**config.mk**
```make
export PLATFORM = asap7
export DESIGN_NAME = multicycle_control_flat
export DESIGN_NICKNAME = d
export VERILOG_FILES = /design/src/rtl/multicycle_control_if.sv /design/src/rtl/multicycle_control.sv /design/src/flat_wrapper.sv
export SDC_FILE = /design/constraint.sdc
export NUM_CORES = 1
export LEC_CHECK = 0
export ABC_AREA = 1
export BUFFER_PORTS_ARGS = -buffer_cell BUFx4_ASAP7_75t_R
export CAP_MARGIN = 15
export CORE_ASPECT_RATIO = 1.4
export CORE_MARGIN = 1
export CORE_UTILIZATION = 58
export CORNER = BC
export DETAILED_ROUTE_END_ITERATION = 10
export GPL_TIMING_DRIVEN = 0
export PLACE_DENSITY_LB_ADDON = 0.25
export SYNTH_ARGS = -nofsm -noshare
export SYNTH_HDL_FRONTEND = slang
export SYNTH_SLANG_ARGS = --single-unit
```
**constraint.sdc**
```tcl
# times in ps, capacitances in fF
create_clock -name CLK -period 310 [get_ports CLK]
set_input_delay 15.5 -clock CLK [delete_from_list [all_inputs] [get_ports CLK]]
set_output_delay 15.5 -clock CLK [all_outputs]
set_load 1 [all_outputs]
```
**src/rtl/multicycle_control_if.sv**
```systemverilog
// rtl/multicycle_control_if.sv - control bus between the multicycle controller and its datapath
interface multicycle_control_if;
  logic [5:0]  Opcode;
  logic        MemReady;
  logic        PCWrite;
  logic        PCWriteCond;
  logic        IorD;
  logic        MemRead;
  logic        MemWrite;
  logic        MemtoReg;
  logic        IRWrite;
  logic        ALUSrcA;
  logic        RegWrite;
  logic        RegDst;
  logic [1:0]  PCSource;
  logic [1:0]  ALUSrcB;
  logic [3:0]  ALUOp;
  logic [3:0]  State;
  logic        Illegal;
  logic [15:0] InstrCount;

  modport master (
    output Opcode, MemReady,
    input  PCWrite, PCWriteCond, IorD, MemRead, MemWrite, MemtoReg, IRWrite,
           ALUSrcA, RegWrite, RegDst, PCSource, ALUSrcB, ALUOp, State,
           Illegal, InstrCount
  );

  modport slave (
    input  Opcode, MemReady,
    output PCWrite, PCWriteCond, IorD, MemRead, MemWrite, MemtoReg, IRWrite,
           ALUSrcA, RegWrite, RegDst, PCSource, ALUSrcB, ALUOp, State,
           Illegal, InstrCount
  );
endinterface

```
**src/rtl/multicycle_control.sv**
```systemverilog
// rtl/multicycle_control.sv - Moore FSM sequencing a multicycle MIPS-style datapath
// Handles LW/SW/R-type/BEQ/J/ADDI, flags unsupported opcodes and counts retired instructions.
module multicycle_control (
  input  logic                 CLK,
  input  logic                 Reset_L,
  multicycle_control_if.slave  bus
);

  typedef enum logic [3:0] {
    FETCH   = 4'd0,
    DECODE  = 4'd1,
    MEMADR  = 4'd2,
    MEMRD   = 4'd3,
    MEMWB   = 4'd4,
    MEMWR   = 4'd5,
    RTEXE   = 4'd6,
    RTWB    = 4'd7,
    BEQ     = 4'd8,
    JUMP    = 4'd9,
    ADDIEXE = 4'd10,
    ADDIWB  = 4'd11,
    ILLEGAL = 4'd12
  } state_t;

  localparam logic [5:0] OP_RTYPE = 6'b000000;
  localparam logic [5:0] OP_LW    = 6'b100011;
  localparam logic [5:0] OP_SW    = 6'b101011;
  localparam logic [5:0] OP_BEQ   = 6'b000100;
  localparam logic [5:0] OP_J     = 6'b000010;
  localparam logic [5:0] OP_ADDI  = 6'b001000;

  localparam logic [3:0] ALU_ADD  = 4'b0010;
  localparam logic [3:0] ALU_SUB  = 4'b0110;
  localparam logic [3:0] ALU_FUNC = 4'b1111;

  state_t      r_state;
  state_t      w_next;
  logic [15:0] r_instr_count;
  logic        r_illegal;
  logic        w_retire;

  logic        w_pc_write;
  logic        w_pc_write_cond;
  logic        w_iord;
  logic        w_mem_read;
  logic        w_mem_write;
  logic        w_mem_to_reg;
  logic        w_ir_write;
  logic        w_alu_src_a;
  logic        w_reg_write;
  logic        w_reg_dst;
  logic [1:0]  w_pc_source;
  logic [1:0]  w_alu_src_b;
  logic [3:0]  w_alu_op;

  always_ff @(posedge CLK or negedge Reset_L) begin
    if (!Reset_L) begin
      r_state       <= FETCH;
      r_instr_count <= 16'd0;
      r_illegal     <= 1'b0;
    end else begin
      r_state   <= w_next;
      // Registered alongside the state so the pulse lines up with State=ILLEGAL
      r_illegal <= (w_next == ILLEGAL);
      if (w_retire) begin
        r_instr_count <= r_instr_count + 16'd1;
      end
    end
  end

  always_comb begin
    w_next          = r_state;
    w_retire        = 1'b0;
    w_pc_write      = 1'b0;
    w_pc_write_cond = 1'b0;
    w_iord          = 1'b0;
    w_mem_read      = 1'b0;
    w_mem_write     = 1'b0;
    w_mem_to_reg    = 1'b0;
    w_ir_write      = 1'b0;
    w_alu_src_a     = 1'b0;
    w_reg_write     = 1'b0;
    w_reg_dst       = 1'b0;
    w_pc_source     = 2'b00;
    w_alu_src_b     = 2'b00;
    w_alu_op        = 4'b0000;

    case (r_state)
      FETCH: begin
        w_mem_read  = 1'b1;
        w_alu_src_b = 2'b01;
        w_alu_op    = ALU_ADD;
        if (bus.MemReady) begin
          w_ir_write = 1'b1;
          w_pc_write = 1'b1;
          w_next     = DECODE;
        end
      end
      DECODE: begin
        w_alu_src_b = 2'b11;
        w_alu_op    = ALU_ADD;
        case (bus.Opcode)
          OP_RTYPE:     w_next = RTEXE;
          OP_LW, OP_SW: w_next = MEMADR;
          OP_BEQ:       w_next = BEQ;
          OP_J:         w_next = JUMP;
          OP_ADDI:      w_next = ADDIEXE;
          default:      w_next = ILLEGAL;
        endcase
      end
      MEMADR: begin
        w_alu_src_a = 1'b1;
        w_alu_src_b = 2'b10;
        w_alu_op    = ALU_ADD;
        w_next      = (bus.Opcode == OP_LW) ? MEMRD : MEMWR;
      end
      MEMRD: begin
        w_mem_read = 1'b1;
        w_iord     = 1'b1;
        if (bus.MemReady) begin
          w_next = MEMWB;
        end
      end
      MEMWB: begin
        w_reg_write  = 1'b1;
        w_mem_to_reg = 1'b1;
        w_next       = FETCH;
        w_retire     = 1'b1;
      end
      MEMWR: begin
        w_mem_write = 1'b1;
        w_iord      = 1'b1;
        if (bus.MemReady) begin
          w_next   = FETCH;
          w_retire = 1'b1;
        end
      end
      RTEXE: begin
        w_alu_src_a = 1'b1;
        w_alu_op    = ALU_FUNC;
        w_next      = RTWB;
      end
      RTWB: begin
        w_reg_write = 1'b1;
        w_reg_dst   = 1'b1;
        w_next      = FETCH;
        w_retire    = 1'b1;
      end
      BEQ: begin
        w_alu_src_a     = 1'b1;
        w_alu_op        = ALU_SUB;
        w_pc_write_cond = 1'b1;
        w_pc_source     = 2'b01;
        w_next          = FETCH;
        w_retire        = 1'b1;
      end
      JUMP: begin
        w_pc_write  = 1'b1;
        w_pc_source = 2'b10;
        w_next      = FETCH;
        w_retire    = 1'b1;
      end
      ADDIEXE: begin
        w_alu_src_a = 1'b1;
        w_alu_src_b = 2'b10;
        w_alu_op    = ALU_ADD;
        w_next      = ADDIWB;
      end
      ADDIWB: begin
        w_reg_write = 1'b1;
        w_next      = FETCH;
        w_retire    = 1'b1;
      end
      ILLEGAL: begin
        w_next = FETCH;
      end
      default: begin
        w_next = FETCH;
      end
    endcase
  end

  // Write/request strobes are held off for the whole time reset is low, not just at the edge
  assign bus.PCWrite     = w_pc_write      & Reset_L;
  assign bus.PCWriteCond = w_pc_write_cond & Reset_L;
  assign bus.MemRead     = w_mem_read      & Reset_L;
  assign bus.MemWrite    = w_mem_write     & Reset_L;
  assign bus.IRWrite     = w_ir_write      & Reset_L;
  assign bus.RegWrite    = w_reg_write     & Reset_L;
  assign bus.IorD        = w_iord;
  assign bus.MemtoReg    = w_mem_to_reg;
  assign bus.ALUSrcA     = w_alu_src_a;
  assign bus.RegDst      = w_reg_dst;
  assign bus.PCSource    = w_pc_source;
  assign bus.ALUSrcB     = w_alu_src_b;
  assign bus.ALUOp       = w_alu_op;
  assign bus.State       = r_state;
  assign bus.Illegal     = r_illegal;
  assign bus.InstrCount  = r_instr_count;

endmodule

```
**src/flat_wrapper.sv**
```systemverilog
// flat-port wrapper written by rule: the top's interface ports become plain ports
module multicycle_control_flat 
  (CLK, Reset_L, bus_Opcode, bus_MemReady, bus_PCWrite, bus_PCWriteCond, bus_IorD, bus_MemRead, bus_MemWrite, bus_MemtoReg, bus_IRWrite, bus_ALUSrcA, bus_RegWrite, bus_RegDst, bus_PCSource, bus_ALUSrcB, bus_ALUOp, bus_State, bus_Illegal, bus_InstrCount);
  multicycle_control_if bus_i ();
  input  logic CLK;
  input  logic Reset_L;
  input wire logic [$bits(bus_i.Opcode)-1:0] bus_Opcode;
  input wire logic [$bits(bus_i.MemReady)-1:0] bus_MemReady;
  output wire logic [$bits(bus_i.PCWrite)-1:0] bus_PCWrite;
  output wire logic [$bits(bus_i.PCWriteCond)-1:0] bus_PCWriteCond;
  output wire logic [$bits(bus_i.IorD)-1:0] bus_IorD;
  output wire logic [$bits(bus_i.MemRead)-1:0] bus_MemRead;
  output wire logic [$bits(bus_i.MemWrite)-1:0] bus_MemWrite;
  output wire logic [$bits(bus_i.MemtoReg)-1:0] bus_MemtoReg;
  output wire logic [$bits(bus_i.IRWrite)-1:0] bus_IRWrite;
  output wire logic [$bits(bus_i.ALUSrcA)-1:0] bus_ALUSrcA;
  output wire logic [$bits(bus_i.RegWrite)-1:0] bus_RegWrite;
  output wire logic [$bits(bus_i.RegDst)-1:0] bus_RegDst;
  output wire logic [$bits(bus_i.PCSource)-1:0] bus_PCSource;
  output wire logic [$bits(bus_i.ALUSrcB)-1:0] bus_ALUSrcB;
  output wire logic [$bits(bus_i.ALUOp)-1:0] bus_ALUOp;
  output wire logic [$bits(bus_i.State)-1:0] bus_State;
  output wire logic [$bits(bus_i.Illegal)-1:0] bus_Illegal;
  output wire logic [$bits(bus_i.InstrCount)-1:0] bus_InstrCount;
  assign bus_i.Opcode = bus_Opcode;
  assign bus_i.MemReady = bus_MemReady;
  assign bus_PCWrite = bus_i.PCWrite;
  assign bus_PCWriteCond = bus_i.PCWriteCond;
  assign bus_IorD = bus_i.IorD;
  assign bus_MemRead = bus_i.MemRead;
  assign bus_MemWrite = bus_i.MemWrite;
  assign bus_MemtoReg = bus_i.MemtoReg;
  assign bus_IRWrite = bus_i.IRWrite;
  assign bus_ALUSrcA = bus_i.ALUSrcA;
  assign bus_RegWrite = bus_i.RegWrite;
  assign bus_RegDst = bus_i.RegDst;
  assign bus_PCSource = bus_i.PCSource;
  assign bus_ALUSrcB = bus_i.ALUSrcB;
  assign bus_ALUOp = bus_i.ALUOp;
  assign bus_State = bus_i.State;
  assign bus_Illegal = bus_i.Illegal;
  assign bus_InstrCount = bus_i.InstrCount;
  multicycle_control u_core (.CLK(CLK), .Reset_L(Reset_L), .bus(bus_i));
endmodule
```
==> results of run 1 <==
## how the worst max path moves through the flow
stage,start,to,cells after the start
floorplan,u_core.bus.State[0],u_core.bus.InstrCount[12],7
global placement,u_core.bus.State[2],u_core.bus.InstrCount[12],8
detailed placement,u_core.bus.State[2],u_core.bus.InstrCount[12],8
CTS,u_core.bus.State[2],bus_ALUOp[1],7
global route,u_core.bus.State[2],bus_ALUOp[1],7
finish,u_core.bus.State[2],bus_ALUOp[1],7
## area by class of cell
type | instances | area, sq um
sequential | 21 | 7.961
clock buffer | 4 | 0.2916
multi-input combinational | 126 | 13.43
inverter | 36 | 1.793
tap | 54 | 1.575
timing repair buffer | 49 | 4.943
buffer | 2 | 0.2187
tie | 21 | 0.9185
fill | 187 | 7.844
## sequential cells by signal, indices dropped and copies added (netlist names)
register,count
u_core.bus.Illegal,1
u_core.bus.InstrCount,16
u_core.bus.State,4
## through the flow
step	instances	utilization (%)	worst slack (ps)	total power (uW)	area (sq um)
floorplan	206	-	106.2	392.4	24.32
global placement	307	78.75	92.10	506.1	30.69
detailed placement	307	78.75	92.50	509.9	30.69
CTS	313	79.87	62.73	557.8	31.13
global route	313	79.87	55.98	575.1	31.13
finish	313	79.87	61.89	555.3	31.13
## cells in the mapped netlist
cell	number
AND4x1	2
BUFx2	1
AO221x1	1
TIEHIx1	1
NOR3x1	4
OAI21x1	3
INVx3	2
XOR2x1	1
AND3x1	8
AO21x1	13
OR4x1	1
AOI211x1	1
AND2x4	2
AO21x2	2
NAND2x1	19
NOR2x2	7
OA21x2	4
INVx2	1
AND3x2	1
AOI21x1	7
XOR2x2	8
INVx5	1
DFFASRHQNx1	21
AND2x2	17
NAND3x1	3
NAND2x2	2
INVx4	2
BUFx6f	1
NOR2x1	19
OR3x1	1
INVx1	30
## cells by family after synthesis
logic type	after synthesis	share of synthesized area [%]
compound gates	31	13.81
other cells	1	0.1866
flops	21	33.96
simple gates	86	37.25
buf+inv	38	8.582
xor+xnor	9	6.219
## routing by layer
| layer | wire (um) | vias to the layer above |
|---|---|---|
| M1 | - | 698 |
| M2 | 148 | 908 |
| M3 | 240 | 83 |
| M4 | 39 | 20 |
| M5 | 18 | 0 |
| M6 | 0 | 0 |
| M7 | 0 | - |
## power breakdown
part	switching, uW	internal (uW)
Combinational	164	188
Clock	30.8	17.3
Sequential	34.3	121
Total	229	326
## critical path, delay by kind of cell, from the launching register on
family          cells  cell delay (ps)
flops               1               67
simple gates        2               39
buf+inv             2               36
compound gates      3               53
==> impl_metrics.json, run 1 <==
{
  "status": "completed",
  "slowest_delay_ps": 67,
  "cts_buffers": 3,
  "pin_count": 48,
  "relSlewSlack_pct": 78.77,
  "netlist_area_sq_um": 23.45,
  "grt_pass1_wl_um": 751,
  "ff2ff_path_depth": 8,
  "path_cells": "INVx3, NOR2x2, AND2x2, AO21x2, AO21x2, AO21x1, BUFx4",
  "max-cap-violations": 0,
  "yosys.area.top_type_share_pct": 33.96,
  "coreArea_sq_um": 38.97,
  "syn2layout_area_growth_pct": 32.77,
  "hpwl_um": 365.9,
  "rrSetupSlack_ps": 86,
  "ant_nets": 0,
  "cts.sinks": 21,
  "yosysWarnings": 1,
  "post-route-min-period_ps": 248.1,
  "die_x_um": 7.373,
  "via_count": 1709,
  "end_kind": "primary output",
  "reg2reg_to": "u_core.bus.InstrCount[12]",
  "clock_path_buffers": 2,
  "avgViaCountPerCell": 5.460,
  "layout_commonest_cell": "BUFx4",
  "rsz0062_at_grt": "no",
  "syn_area_per_cell_sq_um": 0.1260,
  "grt_pass1_vias": 1764,
  "fmax_mhz": 4030,
  "crit-reg2reg-launch": "u_core.bus.State[2]",
  "cts_root_buf": "BUFx2",
  "grt_overflow": 0,
  "drcViolationCount": 0,
  "critPathMaxFanout": 6,
  "synthesis.instances": 186,
  "die_area_sq_um": 70.21,
  "rows": 27,
  "hp-class": "input port to register",
  "clk_pin_slew_ps": 26,
  "routed_wl_um": 447,
  "hold_violations": 0,
  "grt_use_total_pct": 8.506,
  "min_from": "bus_Opcode[2]",
  "die_h_um": 9.522,
  "grt_max_degree": 22,
  "post-route-period-util_pct": 80.04,
  "crit_path_start_kind": "register",
  "tightestPinTransition_ps": 67.92,
  "gr-usage-m4_pct": 3.040,
  "whs_path_depth": 3,
  "synth_cell_types": 31,
  "power_leakage_uw": 0.01863,
  "tns_ps": 0,
  "port-buffer-count": 47,
  "initial_core_util_pct": 60.16,
  "p_per_area_nw_per_um2": 17840,
  "n_antenna_cell": 0,
  "seq_area_frac_synth_pct": 33.96,
  "synth_area_leaders": "DFFASRHQNx1, NAND2x1, NOR2x1, AND2x2, INVx1",
  "firstDrtPassIters": 2,
  "critPathSlowestCell": "DFFASRHQNx1",
  "required_ps": 295,
  "whs_endpoint": "u_core.bus.State[1]",
  "path_class": "register to primary output",
  "grt_use_m3_pct": 18.57,
  "busiest_layer": "M3",
  "grt.m2_usage_pct": 16.03,
  "postCtsSetupBuffers": 0,
  "htreeDepth": 1,
  "peakVddDrop_mv": 7.901,
  "tritoncts": "done",
  "num-nets-final": 269,
  "finalSetupViolCount": 0,
  "whs_ps": 3.447,
  "final_cell_mix": "BUFx4, INVx1, DFFASRHQNx1, TIEHIx1",
  "place.gp.congestion": 0.5438,
  "cp_common_cell": "AO21x2",
  "arrival_ps": 233,
  "drt-initial-drc-count": 42,
  "wire_per_inst_um": 1.428,
  "drv_slew": 0,
  "fin_skew_ps": 2.770,
  "layout-drive-gt1-share_pct": 40.15,
  "synth_seq_cells": 21,
  "ctsHoldBuffers": 2,
  "cts_resized": 0,
  "yosys.area.top_type": "DFFASRHQNx1",
  "clock_latency_ps": 34
}
No activity file was read; power rests on OpenSTA's default activity.
==> run 2: changes to the inputs <==
--- a/config.mk
+++ b/config.mk
@@ -10,7 +10,7 @@
 export CAP_MARGIN = 15
 export CORE_ASPECT_RATIO = 1.4
 export CORE_MARGIN = 1
-export CORE_UTILIZATION = 58
+export CORE_UTILIZATION = 49
 export CORNER = BC
 export DETAILED_ROUTE_END_ITERATION = 10
 export GPL_TIMING_DRIVEN = 0
==> constraint.sdc (replaced) <==
# times in ps, capacitances in fF
create_clock -name CLK -period 220 [get_ports CLK]
set_input_delay 11 -clock CLK [delete_from_list [all_inputs] [get_ports CLK]]
set_output_delay 11 -clock CLK [all_outputs]
set_load 1 [all_outputs]
==> impl_metrics.json, run 2 (synthesis gave the netlist of run 1 again) <==
{
  "status": "completed",
  "whs_ps": 6.204,
  "clk_pin_slew_ps": 27,
  "grt_overflow": 0,
  "post-route-cell-area_sq_um": 33.10,
  "die_area_sq_um": 79.90,
  "relSlewSlack_pct": 77.78,
  "crit_path_start_kind": "register",
  "post-route-period-util_pct": 97.80,
  "clock_path_buffers": 2,
  "hold_violations": 0,
  "routed_wl_um": 482,
  "multiInputGateArea_sq_um": 13.49,
  "num-nets-final": 285,
  "max-cap-violations": 0,
  "final_cell_mix": "BUFx4, INVx1, DFFASRHQNx1, TIEHIx1",
  "critPathMaxFanout": 8,
  "post-place-ws_ps": 3.167,
  "end_kind": "primary output",
  "coreArea_sq_um": 46.80,
  "initial_core_util_pct": 50.09,
  "finalSetupViolCount": 0,
  "rsz0062_at_grt": "yes",
  "htreeDepth": 1,
  "post-route-min-period_ps": 215.2,
  "regArea_sq_um": 7.961,
  "grt_use_total_pct": 7.945,
  "clock_latency_ps": 35,
  "fin_skew_ps": 2.734,
  "drcViolationCount": 0,
  "place.gp.congestion": 0.5195,
  "avgViaCountPerCell": 5.484,
  "port-buffer-count": 47,
  "p_per_area_nw_per_um2": 26060,
  "wire_per_inst_um": 1.439,
  "required_ps": 209,
  "fmax_mhz": 4648,
  "rows": 30,
  "hp-class": "input port to register",
  "nFillCells": 255,
  "syn2layout_area_growth_pct": 41.17,
  "hpwl_um": 370.7,
  "path_class": "register to primary output",
  "place_area_sq_um": 30.87,
  "peakVddDrop_mv": 12.92,
  "drv_slew": 0,
  "tightestPinTransition_ps": 71.11,
  "grt_pass1_vias": 1802,
  "via_count": 1837,
  "layout-drive-gt1-share_pct": 43.64,
  "tritoncts": "done",
  "setup_ws_ps": 4.842,
  "layout_commonest_cell": "BUFx4",
  "pin_count": 48,
  "cts.sinks": 21,
  "arrival_ps": 204,
  "die_x_um": 7.846,
  "drt-initial-drc-count": 7,
  "n_antenna_cell": 0,
  "grt_pass1_wl_um": 799,
  "ant_nets": 0,
  "grt_max_degree": 22,
  "largest_reg_flops": 16,
  "cts_buffers": 3,
  "cts_root_buf": "BUFx2",
  "die_h_um": 10.18,
  "firstDrtPassIters": 2,
  "power_leakage_uw": 0.02100
}
run 2: cell count changes in the layout (fill, tap and decap cells not counted):
cell    before  now
INVx2        1    0
INVx3        2    3
AND2x4       2    3
AND2x2      17   16
BUFx3        0   12
BUFx6f       1    4
BUFx12       0    1
run 2: critical path, stage by stage, from the launching register on:
cell and delay (ps):
DFFASRHQNx1 54, BUFx3 23, AND2x2 23, AND2x2 20, AND3x1 13, AO21x1 16, BUFx4 18
run 2: repair_timing:
item,4_1_cts,5_1_grt
setup buffers,8,7
endpoints found under the setup margin,3,3
pin swaps,1,4
endpoints found under the hold margin,22,0
resized for setup,0,2
hold buffers,3,0
run 2: layout make-up:
class / instances / area share (%)
multi-input combinational: 126 / 40.75
sequential: 21 / 24.05
timing repair buffer: 65 / 19.65
inverter: 36 / 5.463
tap: 60 / 5.286
tie: 21 / 2.775
clock buffer: 4 / 1.366
buffer: 2 / 0.6608
run 2: final timing paths:
kind / from / endpoint / slack, ps / depth (start not counted)
max reg2reg: u_core.bus.State[0] / u_core.bus.InstrCount[2] / 9 / 8
max: u_core.bus.State[2] / bus_PCWrite / 5 / 6
min: bus_MemReady / u_core.bus.State[1] / 6 / 4
min reg2reg: u_core.bus.InstrCount[13] / u_core.bus.InstrCount[13] / 40 / 1
min in group asynchronous: Reset_L / u_core.bus.InstrCount[3] / 12 / 3
max in group asynchronous: Reset_L / u_core.bus.InstrCount[2] / 188 / 3
run 2: power by group:
group | internal, uW | leakage [uW] | total (uW) | switching [uW]
Sequential | 170 | 0.00235 | 203 | 32.6
Clock | 49.4 | 0.000359 | 95.9 | 46.5
Combinational | 303 | 0.0183 | 564 | 261
run 2: metrics by stage:
stage | util (%) | TNS, ps | instances | total power (uW)
floorplan | - | 0 | 206 | 552.9
global placement | 65.95 | 0 | 313 | 716.6
detailed placement | 65.95 | 0 | 313 | 718.9
CTS | 69.25 | 0 | 328 | 843.8
global route | 70.72 | -1.694 | 335 | 893.8
finish | 70.72 | 0 | 335 | 862.6
run 2: per-layer routing:
layer	track usage, %	vias up	wire length, um
M4	2.309	29	31
M1	-	730	-
M6	0	0	0
M2	13.81	990	147
M3	18.77	88	279
M5	3.355	0	23
M7	0	-	0
==> run 3: changes to the inputs <==
--- a/config.mk
+++ b/config.mk
@@ -10,7 +10,7 @@
 export CAP_MARGIN = 15
 export CORE_ASPECT_RATIO = 1.4
 export CORE_MARGIN = 1
-export CORE_UTILIZATION = 49
+export CORE_UTILIZATION = 54
 export CORNER = BC
 export DETAILED_ROUTE_END_ITERATION = 10
 export GPL_TIMING_DRIVEN = 0
==> constraint.sdc (replaced) <==
# times in ps, capacitances in fF
create_clock -name CLK -period 210 [get_ports CLK]
set_input_delay 10.5 -clock CLK [delete_from_list [all_inputs] [get_ports CLK]]
set_output_delay 10.5 -clock CLK [all_outputs]
set_load 1 [all_outputs]
==> impl_metrics.json, run 3 (synthesis gave the netlist of run 1 again) <==
{
  "tightestPinTransition_ps": 69.55,
  "drcViolationCount": 0,
  "layout_commonest_cell": "BUFx4",
  "die_x_um": 7.568,
  "ant_nets": 0,
  "port-buffer-count": 47,
  "cts_buffers": 3,
  "n_antenna_cell": 0,
  "crit_path_start_kind": "register",
  "coreArea_sq_um": 41.64,
  "avgViaCountPerCell": 5.366,
  "hp-class": "input port to register",
  "pin_count": 48,
  "utilization_pct": 80.36,
  "hpwl_um": 347.3,
  "clock_latency_ps": 35,
  "fin_cells": 336,
  "die_h_um": 9.795,
  "placed_cells": 309,
  "cts.sinks": 21,
  "peakVddDrop_mv": 13.88,
  "nFillCells": 201,
  "p_per_area_nw_per_um2": 27190,
  "post-route-period-util_pct": 99.74,
  "grt_overflow": 0,
  "fmax_mhz": 4775,
  "finalSetupViolCount": 0,
  "cts_root_buf": "BUFx2",
  "required_ps": 200,
  "grt_max_degree": 22,
  "place.gp.congestion": 0.5271,
  "drt-initial-drc-count": 44,
  "relSlewSlack_pct": 78.27,
  "grt_pass1_wl_um": 764,
  "num-nets-final": 290,
  "rsz0062_at_grt": "yes",
  "power_leakage_uw": 0.02178,
  "place_area_sq_um": 30.75,
  "arrival_ps": 199,
  "setup_ws_ps": 0.5555,
  "wire_per_inst_um": 1.438,
  "path_class": "register to primary output",
  "via_count": 1803,
  "initial_core_util_pct": 56.30,
  "fin_skew_ps": 3.149,
  "status": "completed",
  "post-route-min-period_ps": 209.4,
  "layout-drive-gt1-share_pct": 44.64,
  "hold_violations": 0,
  "grt_use_total_pct": 7.738,
  "post-place-ws_ps": -4.680,
  "grt_pass1_vias": 1768,
  "die_area_sq_um": 74.13,
  "syn2layout_area_growth_pct": 42.72,
  "clock_path_buffers": 2,
  "tritoncts": "done",
  "largest_reg_flops": 16,
  "drv_slew": 0,
  "critPathMaxFanout": 4,
  "post-route-cell-area_sq_um": 33.46,
  "end_kind": "primary output",
  "max-cap-violations": 0,
  "firstDrtPassIters": 3,
  "routed_wl_um": 483,
  "clk_pin_slew_ps": 26,
  "rows": 28,
  "htreeDepth": 1,
  "final_cell_mix": "BUFx4, INVx1, DFFASRHQNx1, TIEHIx1"
}
run 3: cell types whose count changed in the layout (fill, tap and decap cells not counted):
| cell | before | now |
|---|---|---|
| BUFx12 | 1 | 0 |
| BUFx2 | 7 | 8 |
| BUFx4f | 0 | 2 |
| BUFx6f | 4 | 6 |
| BUFx3 | 12 | 15 |
| BUFx4 | 47 | 45 |
| AND2x2 | 16 | 15 |
| AND2x4 | 3 | 4 |
run 3: path summary, 6_finish.rpt:
kind | start | to | slack (ps) | depth (start not counted)
worst max-delay path | u_core.bus.State[2] | bus_ALUOp[1] | 0.6 | 7
worst min-delay path | bus_MemReady | u_core.bus.State[1] | 5 | 4
worst max register to register | u_core.bus.State[2] | u_core.bus.InstrCount[10] | 4 | 9
worst min register to register | u_core.bus.InstrCount[13] | u_core.bus.InstrCount[13] | 40 | 1
max in group asynchronous | Reset_L | u_core.bus.InstrCount[5] | 179 | 3
min in group asynchronous | Reset_L | u_core.bus.InstrCount[11] | 13 | 3
run 3: area by class of cell:
class	instances	area [sq um]	share of cell area [%]
multi-input cells	126	13.54	40.48
repair buffers	70	7.086	21.18
tie cells	21	0.9185	2.745
well taps	56	1.633	4.880
inverters	36	1.808	5.403
clock buffers	4	0.2916	0.8715
plain buffers	2	0.2187	0.6536
flip-flops and latches	21	7.961	23.79
run 3: layer usage:
| metal | vias to the layer above | routed length [um] | track usage [%] |
|---|---|---|---|
| M5 | 0 | 17 | 2.459 |
| M4 | 23 | 48 | 2.546 |
| M7 | - | 0 | 0 |
| M6 | 0 | 0 | 0 |
| M3 | 100 | 257 | 16.18 |
| M1 | 740 | - | - |
| M2 | 940 | 160 | 16.37 |
run 3: critical path, stage by stage, from the launching register on:
cell and delay [ps]:
DFFASRHQNx1 54, INVx3 14, NOR2x2 12, AND2x4 15, AO21x2 18, AO21x2 19, AO21x1 17, BUFx4f 13
run 3: power by group:
| part | internal [uW] | switching (uW) | leakage [uW] |
|---|---|---|---|
| clock | 25.6 | 46.5 | 0.000174 |
| combinational | 342 | 282 | 0.0193 |
| sequential | 178 | 34.7 | 0.00235 |
run 3: timing repair:
action                                  CTS  global route
setup buffers                            13             7
pin swaps                                 1             7
hold buffers                              3             0
endpoints found under the hold margin    22             0
endpoints found under the setup margin    8             7
gates resized for setup                   0             5
run 3: per-stage QoR:
stage / power, uW / TNS [ps] / hold slack (ps)
final: 909.7 / 0 / 5.108
after global routing: 939.3 / -6.466 / 5.801
after CTS: 875.4 / 0 / 4.732
after detailed placement: 749.1 / -4.680 / 19.05
after global placement: 747.1 / -5.055 / 19.02
after floorplan: 579.2 / 0 / -6.404
